## src/rtl/uart_pkg.sv

```systemverilog
// Purpose: shared UART types and defaults for the RX and TX sides.
// Latency: n/a (types, constants and a width helper only).
// Backpressure: n/a.
package uart_pkg;

   // Receiver FSM states.
   typedef enum logic [1:0] {
      IDLE  = 2'd0,
      START = 2'd1,
      DATA  = 2'd2,
      STOP  = 2'd3
   } rx_state_t;

   // Default frame geometry; instances normally override these.
   localparam int UART_DATA_W     = 32;
   localparam int UART_OVERSAMPLE = 16;

   // Counter width for a counter running 0..n-1. Never returns 0, so a
   // degenerate n still yields a legal vector.
   function automatic int cnt_w(input int n);
      return (n > 1) ? $clog2(n) : 1;
   endfunction

endpackage

```

## src/rtl/uart_rx_sipo_sync_2ff.sv

```systemverilog
// Purpose: two-flop synchronizer that brings an asynchronous input into the clock domain.
// Latency: 2 clk_i cycles from d_i to q_o.
// Backpressure: none; it samples every cycle.
//
// Ports:
//   clk_i  - destination clock
//   rst_ni - asynchronous active-low reset; both flops load RST_VAL
//   d_i    - asynchronous input
//   q_o    - synchronized output
module sync_2ff #(
   parameter int                WIDTH   = 1,
   parameter logic [WIDTH-1:0]  RST_VAL = '0
) (
   input  logic             clk_i,
   input  logic             rst_ni,
   input  logic [WIDTH-1:0] d_i,
   output logic [WIDTH-1:0] q_o
);

   logic [WIDTH-1:0] meta_q;
   logic [WIDTH-1:0] sync_q;

   always_ff @(posedge clk_i or negedge rst_ni) begin
      if (!rst_ni) begin
         meta_q <= RST_VAL;
         sync_q <= RST_VAL;
      end else begin
         meta_q <= d_i;
         sync_q <= meta_q;
      end
   end

   assign q_o = sync_q;

endmodule

```

## src/rtl/uart_rx_sipo.sv

```systemverilog
// Purpose: oversampling UART receiver; assembles DATA_W bits LSB-first and presents the word.
// Latency: start edge at pin to Data_Valid = 2 + OVERSAMPLE/2 + (DATA_W+1)*OVERSAMPLE cycles.
// Backpressure: Data_Valid holds until Data_Ack; an unacked word is overwritten and Overrun pulses.
//
// Ports:
//   Baud_Clk   - sole clock, OVERSAMPLE x bit rate
//   Reset      - asynchronous active-low reset
//   Serial_In  - asynchronous serial line (idle = IDLE_LEVEL)
//   Data_Ack   - consumer accepts Data_Out while Data_Valid is high
//   Data_Out   - last good received word
//   Data_Valid - word available, held until acked
//   Frame_Err  - 1-cycle pulse when the stop bit is not IDLE_LEVEL
//   Overrun    - 1-cycle pulse when a good word replaces an unacked one
//   Busy       - FSM is outside IDLE
module uart_rx_sipo
   import uart_pkg::*;
#(
   parameter int   DATA_W     = UART_DATA_W,
   parameter int   OVERSAMPLE = UART_OVERSAMPLE,
   parameter logic IDLE_LEVEL = 1'b0
) (
   input  logic              Baud_Clk,
   input  logic              Reset,
   input  logic              Serial_In,
   input  logic              Data_Ack,
   output logic [DATA_W-1:0] Data_Out,
   output logic              Data_Valid,
   output logic              Frame_Err,
   output logic              Overrun,
   output logic              Busy
);

   localparam int TICK_W = cnt_w(OVERSAMPLE);
   localparam int BIT_W  = cnt_w(DATA_W);

   localparam logic [TICK_W-1:0] TICK_MID = TICK_W'(OVERSAMPLE/2 - 1);
   localparam logic [TICK_W-1:0] TICK_END = TICK_W'(OVERSAMPLE - 1);
   localparam logic [BIT_W-1:0]  BIT_END  = BIT_W'(DATA_W - 1);
   localparam logic              START_LEVEL = ~IDLE_LEVEL;

   // ---------------------------------------------------------------------
   // Input synchronizer; every decision below uses rx_s only.
   // ---------------------------------------------------------------------
   logic rx_s;

   sync_2ff #(
      .WIDTH   (1),
      .RST_VAL (IDLE_LEVEL)
   ) u_sync (
      .clk_i  (Baud_Clk),
      .rst_ni (Reset),
      .d_i    (Serial_In),
      .q_o    (rx_s)
   );

   // ---------------------------------------------------------------------
   // State
   // ---------------------------------------------------------------------
   rx_state_t         state_q, state_d;
   logic [TICK_W-1:0] tick_q,  tick_d;
   logic [BIT_W-1:0]  bit_q,   bit_d;
   logic [DATA_W-1:0] shreg_q, shreg_d;
   logic [DATA_W-1:0] dout_q,  dout_d;
   logic              valid_q, valid_d;
   logic              ferr_q,  ferr_d;
   logic              ovr_q,   ovr_d;

   always_ff @(posedge Baud_Clk or negedge Reset) begin
      if (!Reset) begin
         state_q <= IDLE;
         tick_q  <= '0;
         bit_q   <= '0;
         shreg_q <= '0;
         dout_q  <= '0;
         valid_q <= 1'b0;
         ferr_q  <= 1'b0;
         ovr_q   <= 1'b0;
      end else begin
         state_q <= state_d;
         tick_q  <= tick_d;
         bit_q   <= bit_d;
         shreg_q <= shreg_d;
         dout_q  <= dout_d;
         valid_q <= valid_d;
         ferr_q  <= ferr_d;
         ovr_q   <= ovr_d;
      end
   end

   // ---------------------------------------------------------------------
   // Next state
   // ---------------------------------------------------------------------
   logic frame_good;

   always_comb begin
      state_d    = state_q;
      tick_d     = tick_q;
      bit_d      = bit_q;
      shreg_d    = shreg_q;
      dout_d     = dout_q;
      valid_d    = valid_q;
      ferr_d     = 1'b0;
      ovr_d      = 1'b0;
      frame_good = 1'b0;

      unique case (state_q)
         IDLE: begin
            tick_d = '0;
            if (rx_s == START_LEVEL) begin
               state_d = START;
            end
         end

         START: begin
            // Re-check half a bit in: a short pulse is a glitch, not a start bit.
            if (tick_q == TICK_MID) begin
               tick_d = '0;
               if (rx_s == START_LEVEL) begin
                  state_d = DATA;
                  bit_d   = '0;
               end else begin
                  state_d = IDLE;
               end
            end else begin
               tick_d = tick_q + TICK_W'(1);
            end
         end

         DATA: begin
            // Ticks now count from mid-bit, so TICK_END lands mid-bit again.
            if (tick_q == TICK_END) begin
               tick_d  = '0;
               // New bit enters at the MSB; after DATA_W shifts bit 0 sits at the LSB.
               shreg_d = DATA_W'({rx_s, shreg_q} >> 1);
               if (bit_q == BIT_END) begin
                  state_d = STOP;
               end else begin
                  bit_d = bit_q + BIT_W'(1);
               end
            end else begin
               tick_d = tick_q + TICK_W'(1);
            end
         end

         STOP: begin
            // Leave for IDLE at mid-stop so a back-to-back start bit is not missed.
            if (tick_q == TICK_END) begin
               tick_d  = '0;
               state_d = IDLE;
               if (rx_s == IDLE_LEVEL) begin
                  frame_good = 1'b1;
               end else begin
                  ferr_d = 1'b1;
               end
            end else begin
               tick_d = tick_q + TICK_W'(1);
            end
         end

         default: begin
            state_d = IDLE;
            tick_d  = '0;
         end
      endcase

      // Output word handshake. An ack landing on the same edge as a new
      // word consumes the old word, so the new one is not an overrun.
      if (frame_good) begin
         dout_d  = shreg_q;
         valid_d = 1'b1;
         if (valid_q && !Data_Ack) begin
            ovr_d = 1'b1;
         end
      end else if (valid_q && Data_Ack) begin
         valid_d = 1'b0;
      end
   end

   // ---------------------------------------------------------------------
   // Outputs
   // ---------------------------------------------------------------------
   assign Data_Out   = dout_q;
   assign Data_Valid = valid_q;
   assign Frame_Err  = ferr_q;
   assign Overrun    = ovr_q;
   assign Busy       = (state_q != IDLE);

endmodule

```

## config.mk

```make
export PLATFORM = asap7
export DESIGN_NAME = uart_rx_sipo
export DESIGN_NICKNAME = d
export VERILOG_FILES = /design/src/rtl/uart_pkg.sv /design/src/rtl/uart_rx_sipo_sync_2ff.sv /design/src/rtl/uart_rx_sipo.sv
export SDC_FILE = /design/constraint.sdc
export NUM_CORES = 1
export LEC_CHECK = 0
export ABC_AREA = 1
export BUFFER_PORTS_ARGS = -buffer_cell BUFx2_ASAP7_75t_R
export CORE_MARGIN = 2
export CORE_UTILIZATION = 25
export CORNER = BC
export CTS_CLUSTER_SIZE = 30
export DETAILED_ROUTE_END_ITERATION = 12
export PLACE_DENSITY = 0.46
export SYNTH_ARGS = -nofsm -noshare
export SYNTH_HDL_FRONTEND = slang
export SYNTH_SLANG_ARGS = --single-unit
```

## constraint.sdc

```tcl
# times in ps, capacitances in fF
create_clock -name Baud_Clk -period 220 [get_ports Baud_Clk]
set_input_delay 22 -clock Baud_Clk [delete_from_list [all_inputs] [get_ports Baud_Clk]]
set_output_delay 22 -clock Baud_Clk [all_outputs]
set_load 5 [all_outputs]
```

After elaboration in Yosys (flattened, before gate mapping)
Cells that the tools add are included.
- input port bits: 4
- output and inout port bits: 36
- flip-flop bits (word level): 80
- add/sub/neg operators: 2
- reductions and logical operators: 11
- eq/ne operators: 13
- muxes and demuxes: 25
- operators by type and width (cell ; count):
    two-way mux 5 bit ; 4
    two-way mux 2 bit ; 6
    one-hot mux 4 bit (3 select lines) ; 1
    two-way mux 1 bit ; 10
    != test 2 bit, second input constant ; 5
    one-hot mux 5 bit (2 select lines) ; 1
    AND reduction 5 bit ; 2
    two-way mux 4 bit ; 2
    one-hot mux 2 bit (4 select lines) ; 1
    nonzero test 2 bit ; 3
    adder 5 x 1 -> 5 bit, second input constant ; 1
    equality test 5 bit, second input constant ; 1
    adder 4 x 1 -> 4 bit, second input constant ; 1
    equality test 2 bit, second input constant ; 2
    equality test 4 x 3 -> 1 bit, second input constant ; 1
    equality test 4 bit, second input constant ; 1
    != test 2 x 1 -> 1 bit, second input constant ; 2
    equality test 2 x 1 -> 1 bit, second input constant ; 1
    logical AND 1 bit ; 2
    logical NOT 2 bit ; 1
    AND reduction 2 bit ; 1
    OR reduction 2 bit ; 1
    logical NOT 1 bit ; 1

Longest topological paths before layout
Gate-level depths: netlist of the first run.
- word-level depth: 4
- depth in mapped cells: 8
- mapped depth without buffers: 6

By module
From an unflattened synthesis of the first run, not the netlist that was laid out.
- cells, all modules: 372
- area total of the unflattened synthesis: 53.902 sq um
- modules (own cells, without submodules) (module ; area an instance (sq um) ; instances ; cells each):
    uart_rx_sipo ; 52.955 ; 1 ; 367
    sync_2ff ; 0.948 ; 1 ; 5

Worst setup path after synthesis of the first run
No wires, ideal clock.
- path kind: register to register
- start: register state_q[1]
- end: register state_q[1]
- stages on the path, launching flop included: 7
- library setup time: 15.2 ps
- path buffers: 0
- data arrival time: 170.4 ps
- setup slack: 34.4 ps
- cells stage by stage: DFFASRHQNx1 > INVx2 > NOR2x1 > OAI21x1 > NAND3x1 > INVx1 > AOI21x1
- cells in the longest elaborated chain, start to end: 3
- ends and longest elaborated chain (item ; line ; source):
    from (decl) ; uart_rx_sipo.sv:59 ; rx_state_t state_q, state_d;
    from (signal assigned) ; uart_rx_sipo.sv:79 ; state_q <= state_d;
    equality test 2 bit, or another cell as far along ; uart_rx_sipo.sv:106 ; unique case (state_q)
    != test 2 bit (no line) or != test 2 x 1 -> 1 bit (tied branches) ; -- ;
    AND reduction 5 bit (no line) ; -- ;
Several ways; a longest one is shown, not always the timed one.
A chain may end at the register's enable or synchronous reset.

Final worst setup path of the first run
- start: register tick_q[3]
- end: register dout_q[17] (netlist: Data_Out[17])
- cells in the longest elaborated chain, start to end: 3
- ends and longest elaborated chain (item ; line ; source):
    from (decl) ; uart_rx_sipo.sv:60 ; logic [TICK_W-1:0] tick_q, tick_d;
    from (signal assigned) ; uart_rx_sipo.sv:80 ; tick_q <= tick_d;
    equality test 4 bit ; uart_rx_sipo.sv:147 ; if (tick_q == TICK_END) begin
    two-way mux 1 bit ; uart_rx_sipo.sv:147 ;
    two-way mux 1 bit ; uart_rx_sipo.sv:106 ;
    to (signal assigned) ; uart_rx_sipo.sv:83 ; dout_q <= dout_d;
    to (decl) ; uart_rx_sipo.sv:63 ; logic [DATA_W-1:0] dout_q, dout_d;
No other way between the ends.

==> summary.txt, run 1 <==
Outcome
  – Status: complete, no violations

Clocking
  – Post-cts sizing count: 0
  – Worst-path clk slew: 20 ps
  – Cts bufs inserted: 9
  – CTS root buf: BUFx4
  – Clk sinks: 80
  – CTS H-tree depth: 3
  – Worst-Skew Late Latency: 49 ps
  – CTS tree: built
  – Clock Tree Buf Depth: 2

Setup path
  – Critical R2R Launch: tick_q[3]$_DFF_PN0_
  – Crit path max-delay family: simple AND/OR/NAND/NOR gates
  – Crit path launch type: flip-flop
  – Crit-path max FO: 29
  – CP Data Required Time: about 250 ps
  – CP cell instances: NOR2x2 > NAND2x2 > NOR3x2 > NAND2x2 > BUFx6f > NAND2x1 > OAI21x1
  – Worst path most repeated cell: NAND2x2
  – CP peak stage delay: 56 ps
  – Crit-path slowest cell: DFFASRHQNx1
  – Endpoint class of the critical path: flip-flop
  – CP Data Arrival Time: 243 ps
  – Worst setup path start: tick_q[3]$_DFF_PN0_
  – Setup CP Type: reg -> reg
  – Worst path bufs/invs: 1

STA
  – Max-slew headroom: approximately three quarters
  – Final worst path period share: between 90 and 100%
  – Clock skew: around 3.4 ps
  – Final hold violations: 0
  – Worst Max-Slew Pin Slew: 77.6 ps
  – Total Neg Setup Slack: 0 ps
  – Final Max Tran Viols: 0
  – RSZ-0062 raised after global routing: false
  – Max Fclk: 4.80 GHz
  – Final setup viols: 0
  – Min cycle time layout: around 210 ps

Synth
  – Yosys top cell area share: 55.2%
  – Gate Count Post-Synth: 354
  – Synth unique cells: 25
  – Top FF cell, synth: DFFASRHQNx1
  – Yosys reg bits: 80
  – Top cells by area, synth: DFFASRHQNx1 (55%), OAI21x1 (8.9%), NAND2x1 (7.0%)
  – Synthesis Warnings: 1
  – Biggest area consumer among synthesized cells: DFFASRHQNx1
  – Top cells by count, synth: DFFASRHQNx1 (80), INVx1 (62), NAND2x1 (44)
  – Avg Synthesized Cell Area: about 0.16 sq um
  – Most frequent cell after synthesis: DFFASRHQNx1
  – Post-synthesis sequential area ratio: 55.2%
  – Ys async rst share: 100%
  – Post-synthesis cell area: 54.9 sq um

Min path
  – Min-Delay Path Class: in -> reg
  – Hold Startpoint: Data_Ack

Finish
  – Final Instance Area: 66.3 sq um
  – Layout area overhead: 20.7%
  – # diodes: 0
  – Nets: 493
  – Share of cells above drive strength 1: 18.8%

Drt
  – M3 WL: 450 microns
  – Via count: 3,161
  – Vias per inst: approximately 5.3
  – Routed len/inst: ~1.6 microns
  – Final WL: 951 microns
  – Top routing layer in use: M5
  – Router iterations before antenna repair: 4
  – Routed M2 length: 418 microns
  – ANT nets after route: 0
  – 1st-iter DRT viols: 68
  – Drt drc: 0
  – Routed wl M4: 65 microns

Die
  – Core Area: about 210 sq um
  – Chip Height: 18.8 microns
  – Site Rows: 54
  – Die width: 18.8 microns
  – Starting density of the core: 25.6%
  – Die footprint: about 350 sq um
  – I/O pins: 40

Global route
  – Vias in the first global route: 3,096
  – GRT Resource Usage Total: around 3.5%
  – Grt total ovfl: 0
  – Pin count of the biggest net entering global routing: 37
  – First-pass GRT wire length: 1600 microns

Power
  – Pwr dens: around 16,000 nW/um^2
  – Peak supply drop: about 0.0045 V
  – Pleak: 29.5 nW
  – Power, Total: 1.09 mW

Place
  – IO Port Bufs: 39
  – DP Wirelength: 680 microns
  – GP Congestion: 0.504
  – Placed cell areas: 63.9 sq um

Job
  – Number of max-cap violations: 0
==> metal layers <==
metal	vias up	global-route usage, %
M3	80	6.41
M5	0	0.799
M2	1789	8.11
M1	1267	-
M7	-	0
M6	0	0
M4	25	1.90
==> worst register-to-register path: stages (launching register included) <==
cell	delay [ps]
DFFASRHQNx1	56
NOR2x2	18
NAND2x2	19
NOR3x2	14
NAND2x2	23
BUFx6f	27
NAND2x1	29
OAI21x1	7
==> metrics by stage <==
| step | hold slack (ps) | util, % | setup slack [ps] | std cells |
|---|---|---|---|---|
| floorplan | 5.10 | - | 34.4 | 433 |
| global placement | 23.3 | 29.7 | 21.4 | 577 |
| detailed placement | 23.4 | 29.7 | 18.7 | 577 |
| CTS | 2.52 | 30.8 | 11.5 | 602 |
| global route | 1.52 | 30.8 | 5.26 | 602 |
| finish | 5.58 | 30.8 | 11.5 | 602 |
==> cell usage in the layout, fill, tap and decap left out, types with 2 or more instances in the layout <==
master and count:
AND3x1 3, INVx1 62, BUFx2 48, INVx2 3, BUFx6f 4, AO21x1 33
NOR2x2 4, OA21x2 2, TIEHIx1 80, BUFx8 2, AOI21x1 5, XOR2x2 2
BUFx4 9, INVx5 3, OAI21x1 42, DFFASRHQNx1 80, NAND2x1 44, NAND3x1 7
NAND2x2 3, NOR2x1 43, BUFx3 7, AND2x2 2
==> cell families (layout without fill, tap and decap cells) <==
group | count (synthesis) | count (layout) | share of synthesized area [%]
AOI/OAI and AO/OA | 82 | 82 | 15.6
xor gates and xnor gates | 3 | 3 | 0.902
and+or+nand+nor | 109 | 109 | 19.9
other | 1 | 80 | 0.0796
DFF | 80 | 80 | 55.2
buffers and inverters | 79 | 140 | 8.31
==> where the power goes <==
group | leakage (nW) | internal, mW | switching, mW
logic | 20.0 | 0.109 | 0.197
registers | 8.11 | 0.373 | 0.0504
clock network | 1.35 | 0.155 | 0.206
total | 29.5 | 0.636 | 0.454
==> area by class of cell <==
cell class | count | area (sq um)
clock buffer | 11 | 1.27
clock inverter | 5 | 0.467
fill | 1044 | 149
inverter | 65 | 2.89
multi-input combinational | 194 | 20.0
sequential | 80 | 30.3
tap | 108 | 3.15
tie | 80 | 3.50
timing repair buffer | 59 | 4.69
==> sequential cells by signal (all words and copies together) (netlist names), 2 cells and up <==
name and cells:
shreg_q 32, bit_q 5, state_q 2, tick_q 4, Data_Out 32
==> timing repair <==
| action | in CTS | in global routing |
|---|---|---|
| hold endpoints to repair | 25 | 0 |
| hold buffers | 9 | 0 |
| setup buffers | 0 | 0 |
==> final timing paths <==
| path | to | slack (ps) | depth (start not counted) |
|---|---|---|---|
| worst max-delay path | Data_Out[17]$_DFFE_PN0P_ | 12 | 7 |
| worst min-delay path | Overrun$_DFF_PN0_ | 6 | 4 |
| worst max register to register | Data_Out[17]$_DFFE_PN0P_ | 12 | 7 |
| worst min register to register | u_sync.q_o$_DFF_PN0_ | 29 | 1 |
| max in group asynchronous | Data_Out[27]$_DFFE_PN0P_ | 177 | 4 |
| min in group asynchronous | Data_Out[15]$_DFFE_PN0P_ | 9 | 4 |
(Power assumes the default switching activity.)
==> inputs of run 2 (changes only) <==
Settings changed: ABC_AREA 1 to default, BUFFER_PORTS_ARGS -buffer_cell BUFx2_ASAP7_75t_R to -buffer_cell BUFx3_ASAP7_75t_R.
Clock period 220 ps to 200 ps, I/O delays scaled along.
==> run 2 against run 1 <==
Effect of this change:
- worst setup slack got worse by 2.0 ps
- register-to-register slack worse by 2 ps
- cell count decreased by 4.0%
- area after synthesis down 3.6%
- total power rose by 62%
- wire length down 1.2%
- sequential power up 71%
- clock skew decreased by 0.13 ps
==> summary.txt, run 2 <==
STA
  – Max Fclk: 5.25 GHz
  – Max-slew headroom: 64.9%
  – Min cycle time layout: approximately 190 ps
  – Clock skew: 3.24 ps
  – Final hold violations: 0
  – Post-route setup slack: about 9.5 ps
  – Worst Max-Slew Pin Slew: 112 ps
  – RSZ-0062 raised after global routing: false
  – Final setup viols: 0
  – Final Max Tran Viols: 0
  – Final worst path period share: 95.2%
  – Total Neg Setup Slack: 0 ps

Power
  – Logic pwr share: a little over a third
  – Power, Total: around 1.8 mW
  – Seq pwr share: 41.1%
  – Internal power: 1.09 mW
  – Sw Pwr: 0.676 mW
  – Pleak: 33.5 nW
  – Pwr dens: between 20,000 and 30,000 nW/um^2
  – Peak supply drop: 0.00542 V
  – Clock group share of total power: a little under a quarter
  – Switching part of the total power: about two fifths

Global route
  – Pin count of the biggest net entering global routing: 32
  – GRT Resource Usage Total: 3.54%
  – Vias in the first global route: slightly above 3,000
  – Grt total ovfl: 0
  – First-pass GRT wire length: approximately 1600 microns

Finish
  – Final Instance Area: 65.2 sq um
  – # diodes: 0
  – Share of cells above drive strength 1: 35.0%
  – Nets: 471
  – Layout area overhead: 23.2%
  – # fillers: 1,004
  – Most frequent cells in the layout: DFFASRHQNx1 (80), TIEHIx1 (80), BUFx3 (52)

Place
  – IO Port Bufs: 39
  – DP Wirelength: ~670 microns
  – GP Congestion: 0.526
  – Pre-CTS WS: 14.6 ps
  – Placed cell areas: 62.5 sq um

Drt
  – 1st-iter DRT viols: 68
  – Router iterations before antenna repair: 4
  – Routed M2 length: 397 microns
  – ANT nets after route: 0
  – Routed wl M4: 58 microns
  – Drt drc: 0
  – M3 WL: 462 microns
  – Routed len/inst: 1.63 microns
  – Final WL: 940 microns
  – Via count: ~3,200
  – Vias per inst: around 5.5

Synth
  – Synth unique cells: 36
  – Ys async rst share: 100%
  – Top cells by area, synth: DFFASRHQNx1 (57%), AOI21x1 (6.8%), OA21x2 (6.6%)
  – Most frequent cell after synthesis: DFFASRHQNx1
  – Yosys top cell area share: 57.3%
  – Yosys reg bits: 80
  – Biggest area consumer among synthesized cells: DFFASRHQNx1
  – Avg Synthesized Cell Area: 0.162 sq um
  – Top cells by count, synth: DFFASRHQNx1 (80), INVx1 (47), AND2x2 (39)
  – Gate Count Post-Synth: approximately 330
  – Post-synthesis sequential area ratio: between 50% and 60%
  – Post-synthesis cell area: 52.9 sq um
  – Synthesis Warnings: 1
  – Top FF cell, synth: DFFASRHQNx1

Setup path
  – R2r endpoint: shreg_q[31]$_DFFE_PN0P_
  – Critical R2R Launch: tick_q[1]$_DFF_PN0_
  – Crit-path slowest cell: DFFASRHQNx1
  – CP peak stage delay: 56 ps
  – R2R Setup Slk: 10 ps
  – R2R cell count: 4
  – Worst setup path start: tick_q[1]$_DFF_PN0_
  – CP Data Arrival Time: 235 ps
  – Crit-path max FO: 13
  – Setup CP Type: reg -> reg
  – Crit path depth: 4
  – Endpoint class of the critical path: flip-flop
  – CP Capture Point: shreg_q[31]$_DFFE_PN0P_
  – CP Data Required Time: 244 ps
  – Crit path max-delay family: simple AND/OR/NAND/NOR gates
  – Worst path bufs/invs: 1
  – CP cell instances: OR3x2 > OR4x1 > BUFx3 > OA21x2
  – Crit path launch type: flip-flop

Clocking
  – Clock Tree Buf Depth: 2
  – Worst-Skew Late Latency: 48 ps
  – Post-cts sizing count: 0
  – Worst-path clk slew: 19 ps
  – Clk sinks: 80
  – CTS H-tree depth: 3
  – Cts bufs inserted: 9
  – # Post-CTS Setup Buffers: 0
  – CTS tree: built
  – Hold-fix buffers, CTS: 10
  – CTS root buf: BUFx4

Die
  – Die width: 18.6 microns
  – Starting density of the core: about a quarter
  – Chip Height: 18.6 microns
  – Die footprint: 344 sq um
  – Site Rows: 53
  – I/O pins: 40
  – Core Area: 207 sq um

Min path
  – Min-Delay Path Class: in -> async

Job
  – Number of max-cap violations: 0

Outcome
  – Status: complete, no violations
## run 2: cell types whose count changed in the layout (fill, tap and decap cells not counted), moves of 15 or more
cell,before,now
BUFx3,7,52
NOR2x1,43,3
OAI21x1,42,2
BUFx2,48,10
AND2x2,2,39
OA21x2,2,34
AO21x1,33,6
AOI21x1,5,31
INVx1,62,47
## run 2: logic make-up after synthesis
kind of cell | Yosys count | synth area share (%)
AO/OA/AOI/OAI | 82 | 17.3
XOR/XNOR | 1 | 0.303
buffers and inverters | 64 | 8.04
flip-flops | 80 | 57.3
other | 1 | 0.0826
AND/OR/NAND/NOR | 99 | 17.0
## run 2: how the worst min path moves through the flow
stage              start                      end  slack, ps
2_1_floorplan      Reset  Data_Out[0]$_DFFE_PN0P_          3
3_3_place_gp   Serial_In  u_sync.meta_q$_DFF_PN0_         20
3_5_place_dp   Serial_In  u_sync.meta_q$_DFF_PN0_         20
4_1_cts         Data_Ack        Overrun$_DFF_PN0_          5
5_1_grt         Data_Ack        Overrun$_DFF_PN0_          5
6_report           Reset  shreg_q[18]$_DFFE_PN0P_          7
## run 2: routing by layer
metal  vias up  GRT usage (%)  part of all wire (%)
M1        1244              -                     -
M2        1803           7.59                    42
M3          89           6.99                    49
M4          30           1.82                   6.2
M5           0          0.887                   2.3
M6           0              0                     0
M7           -              0                     0
## run 2: layout make-up
| type | count | area (sq um) | area share (%) |
|---|---|---|---|
| repair buffers | 66 | 5.86 | 8.99 |
| multi-input cells | 182 | 18.3 | 28.1 |
| flip-flops and latches | 80 | 30.3 | 46.5 |
| clock buffers | 11 | 1.33 | 2.03 |
| clock inverters | 5 | 0.656 | 1.01 |
| tie cells | 80 | 3.50 | 5.36 |
| well taps | 106 | 3.09 | 4.74 |
| inverters | 48 | 2.14 | 3.29 |
## run 2: power groups by stage
| stage | clock (mW) | sequential, mW | combinational [mW] |
|---|---|---|---|
| 4_1_cts | 0.420 | 0.727 | 0.641 |
| 5_1_grt | 0.435 | 0.735 | 0.667 |
| 3_3_place_gp | 0 | 0.741 | 0.632 |
| 2_1_floorplan | 0 | 0.729 | 0.467 |
| 6_report | 0.407 | 0.725 | 0.632 |
| 3_5_place_dp | 0 | 0.741 | 0.635 |
## run 2: worst reg2reg max path, stage by stage (launching register included)
cell and delay (ps):
DFFASRHQNx1 56, OR3x2 37, OR4x1 38, BUFx3 29, OA21x2 28
## run 2: through the flow
step	utilization [%]	std cells	hold WS (ps)
3_3_place_gp	30.2	552	20.4
3_5_place_dp	30.2	552	20.3
4_1_cts	31.5	578	4.75
6_report	31.5	578	7.42
5_1_grt	31.5	578	5.14
2_1_floorplan	-	406	3.10
==> inputs of run 3 (changes only) <==
Settings changed: HOLD_SLACK_MARGIN from default to 15.0.
==> run 3 against run 2 <==
Effect of this change:
- critical endpoint unchanged
- maximum frequency about the same
- sequential share of layout area decreased by 0.16 points
- total power about the same
==> summary.txt, run 3 (synthesized netlist as in run 2, its figures left out) <==
Outcome
  – Status: complete, no violations

STA
  – Clock skew: 3.19 ps
  – Worst Max-Slew Pin Slew: 112 ps
  – Final Max Tran Viols: 0
  – Max Fclk: ~5.3 GHz
  – Post-route setup slack: 9.56 ps
  – RSZ-0062 raised after global routing: false
  – Max-slew headroom: 64.9%
  – Min cycle time layout: between 150 and 200 ps
  – Final hold violations: 0
  – Hold WS: around 19 ps
  – Final worst path period share: 95.2%
  – Final setup viols: 0
  – Total Neg Setup Slack: 0 ps

Clocking
  – Cts bufs inserted: 9
  – CTS tree: built
  – Clk sinks: 80
  – # Post-CTS Setup Buffers: 0
  – CTS root buf: BUFx4
  – Worst-Skew Late Latency: just under 50 ps
  – CTS H-tree depth: 3
  – Worst-path clk slew: 19 ps
  – Clock Tree Buf Depth: 2

Setup path
  – Critical R2R Launch: tick_q[1]$_DFF_PN0_
  – Crit-path max FO: 13
  – Worst setup path start: tick_q[1]$_DFF_PN0_
  – CP cell instances: OR3x2 > OR4x1 > BUFx3 > OA21x2
  – Crit path launch type: flip-flop
  – CP Data Arrival Time: 235 ps
  – Worst path bufs/invs: 1
  – Crit path max-delay family: simple AND/OR/NAND/NOR gates
  – CP Data Required Time: 244 ps
  – Setup CP Type: reg -> reg
  – R2R Setup Slk: about 9.6 ps
  – CP Capture Point: shreg_q[31]$_DFFE_PN0P_
  – Endpoint class of the critical path: flip-flop
  – R2R cell count: 4
  – R2r endpoint: shreg_q[31]$_DFFE_PN0P_
  – Crit-path slowest cell: DFFASRHQNx1
  – Crit path depth: 4
  – CP peak stage delay: 56 ps

Power
  – Clock group share of total power: 23.0%
  – Sw Pwr: approximately 0.67 mW
  – Seq pwr share: 41.1%
  – Pleak: 33.6 nW
  – Peak supply drop: 0.00542 V
  – Logic pwr share: 35.9%
  – Switching part of the total power: 38.2%
  – Power, Total: 1.77 mW
  – Internal power: 1.09 mW
  – Pwr dens: 27,000 nW/um^2

Die
  – I/O pins: 40
  – Starting density of the core: 25.6%
  – Die footprint: about 340 sq um
  – Site Rows: 53
  – Core Area: 207 sq um
  – Chip Height: 18.6 microns
  – Die width: 18.6 microns

Drt
  – Router iterations before antenna repair: 4
  – Vias per inst: 5.47
  – Routed len/inst: 1.62 microns
  – Via count: 3,179
  – Drt drc: 0
  – ANT nets after route: 0
  – Final WL: between 900 and 1000 microns
  – 1st-iter DRT viols: 66

Global route
  – M4 GRT Util: 1.80%
  – Grt total ovfl: 0
  – Global routing's busiest layer: M2
  – M2 Use GR: 7.63%
  – Pin count of the biggest net entering global routing: 32
  – Vias in the first global route: a little over 3,000
  – GRT Resource Usage Total: 3.55%
  – M3 Resource Use GR: 7.02%
  – First-pass GRT wire length: between 1500 and 2000 microns

Finish
  – Share of cells above drive strength 1: around 35%
  – Layout area overhead: 23.6%
  – Most frequent cells in the layout: DFFASRHQNx1 (80), TIEHIx1 (80), BUFx3 (52)
  – # diodes: 0
  – Final Instance Area: 65.4 sq um
  – Nets: 474
  – Post-layout util: 31.6%
  – Fin cells: 581

Place
  – Pre-CTS WS: 14.6 ps
  – IO Port Bufs: 39
  – Placed cell areas: 62.5 sq um
  – DP Wirelength: 669 microns
  – GP Congestion: 0.526
  – Post-Place Cells: 552

Job
  – Number of max-cap violations: 0

Min path
  – Min-Delay Path Class: in -> async
==> run 3: how the worst min path moves through the flow <==
stage | start | endpoint
2_1_floorplan | Reset | Data_Out[0]$_DFFE_PN0P_
3_3_place_gp | Serial_In | u_sync.meta_q$_DFF_PN0_
3_5_place_dp | Serial_In | u_sync.meta_q$_DFF_PN0_
4_1_cts | Data_Ack | Overrun$_DFF_PN0_
5_1_grt | Data_Ack | Overrun$_DFF_PN0_
6_report | Reset | shreg_q[18]$_DFFE_PN0P_
==> run 3: routing by layer <==
layer	vias to the layer above	routed length, microns
M1	1250	-
M2	1804	395
M3	95	463
M4	30	58
M5	0	22
M6	0	0
M7	-	0
==> run 3: final cells by class <==
| class | count | area (sq um) |
|---|---|---|
| flip-flops and latches | 80 | 30.3 |
| repair buffers | 69 | 6.08 |
| multi-input cells | 182 | 18.3 |
| fillers | 1008 | 142 |
| clock buffers | 11 | 1.33 |
| clock inverters | 5 | 0.656 |
| inverters | 48 | 2.14 |
| well taps | 106 | 3.09 |
| tie cells | 80 | 3.50 |
==> run 3: what timing repair did <==
item                                   CTS  global route
resized for setup                        0             0
hold buffers                            13             0
endpoints found under the hold margin   34             0
==> run 3: power groups by stage <==
stage | Combinational, mW | Sequential, mW | Clock [mW]
2_1_floorplan | 0.467 | 0.729 | 0
3_3_place_gp | 0.632 | 0.741 | 0
3_5_place_dp | 0.635 | 0.741 | 0
4_1_cts | 0.643 | 0.727 | 0.420
5_1_grt | 0.668 | 0.735 | 0.435
6_report | 0.633 | 0.725 | 0.407
==> run 3: worst min-delay path, stage by stage <==
cell and delay [ps]:
BUFx2 10, BUFx2 11, BUFx2 11, BUFx3 15, BUFx3 21
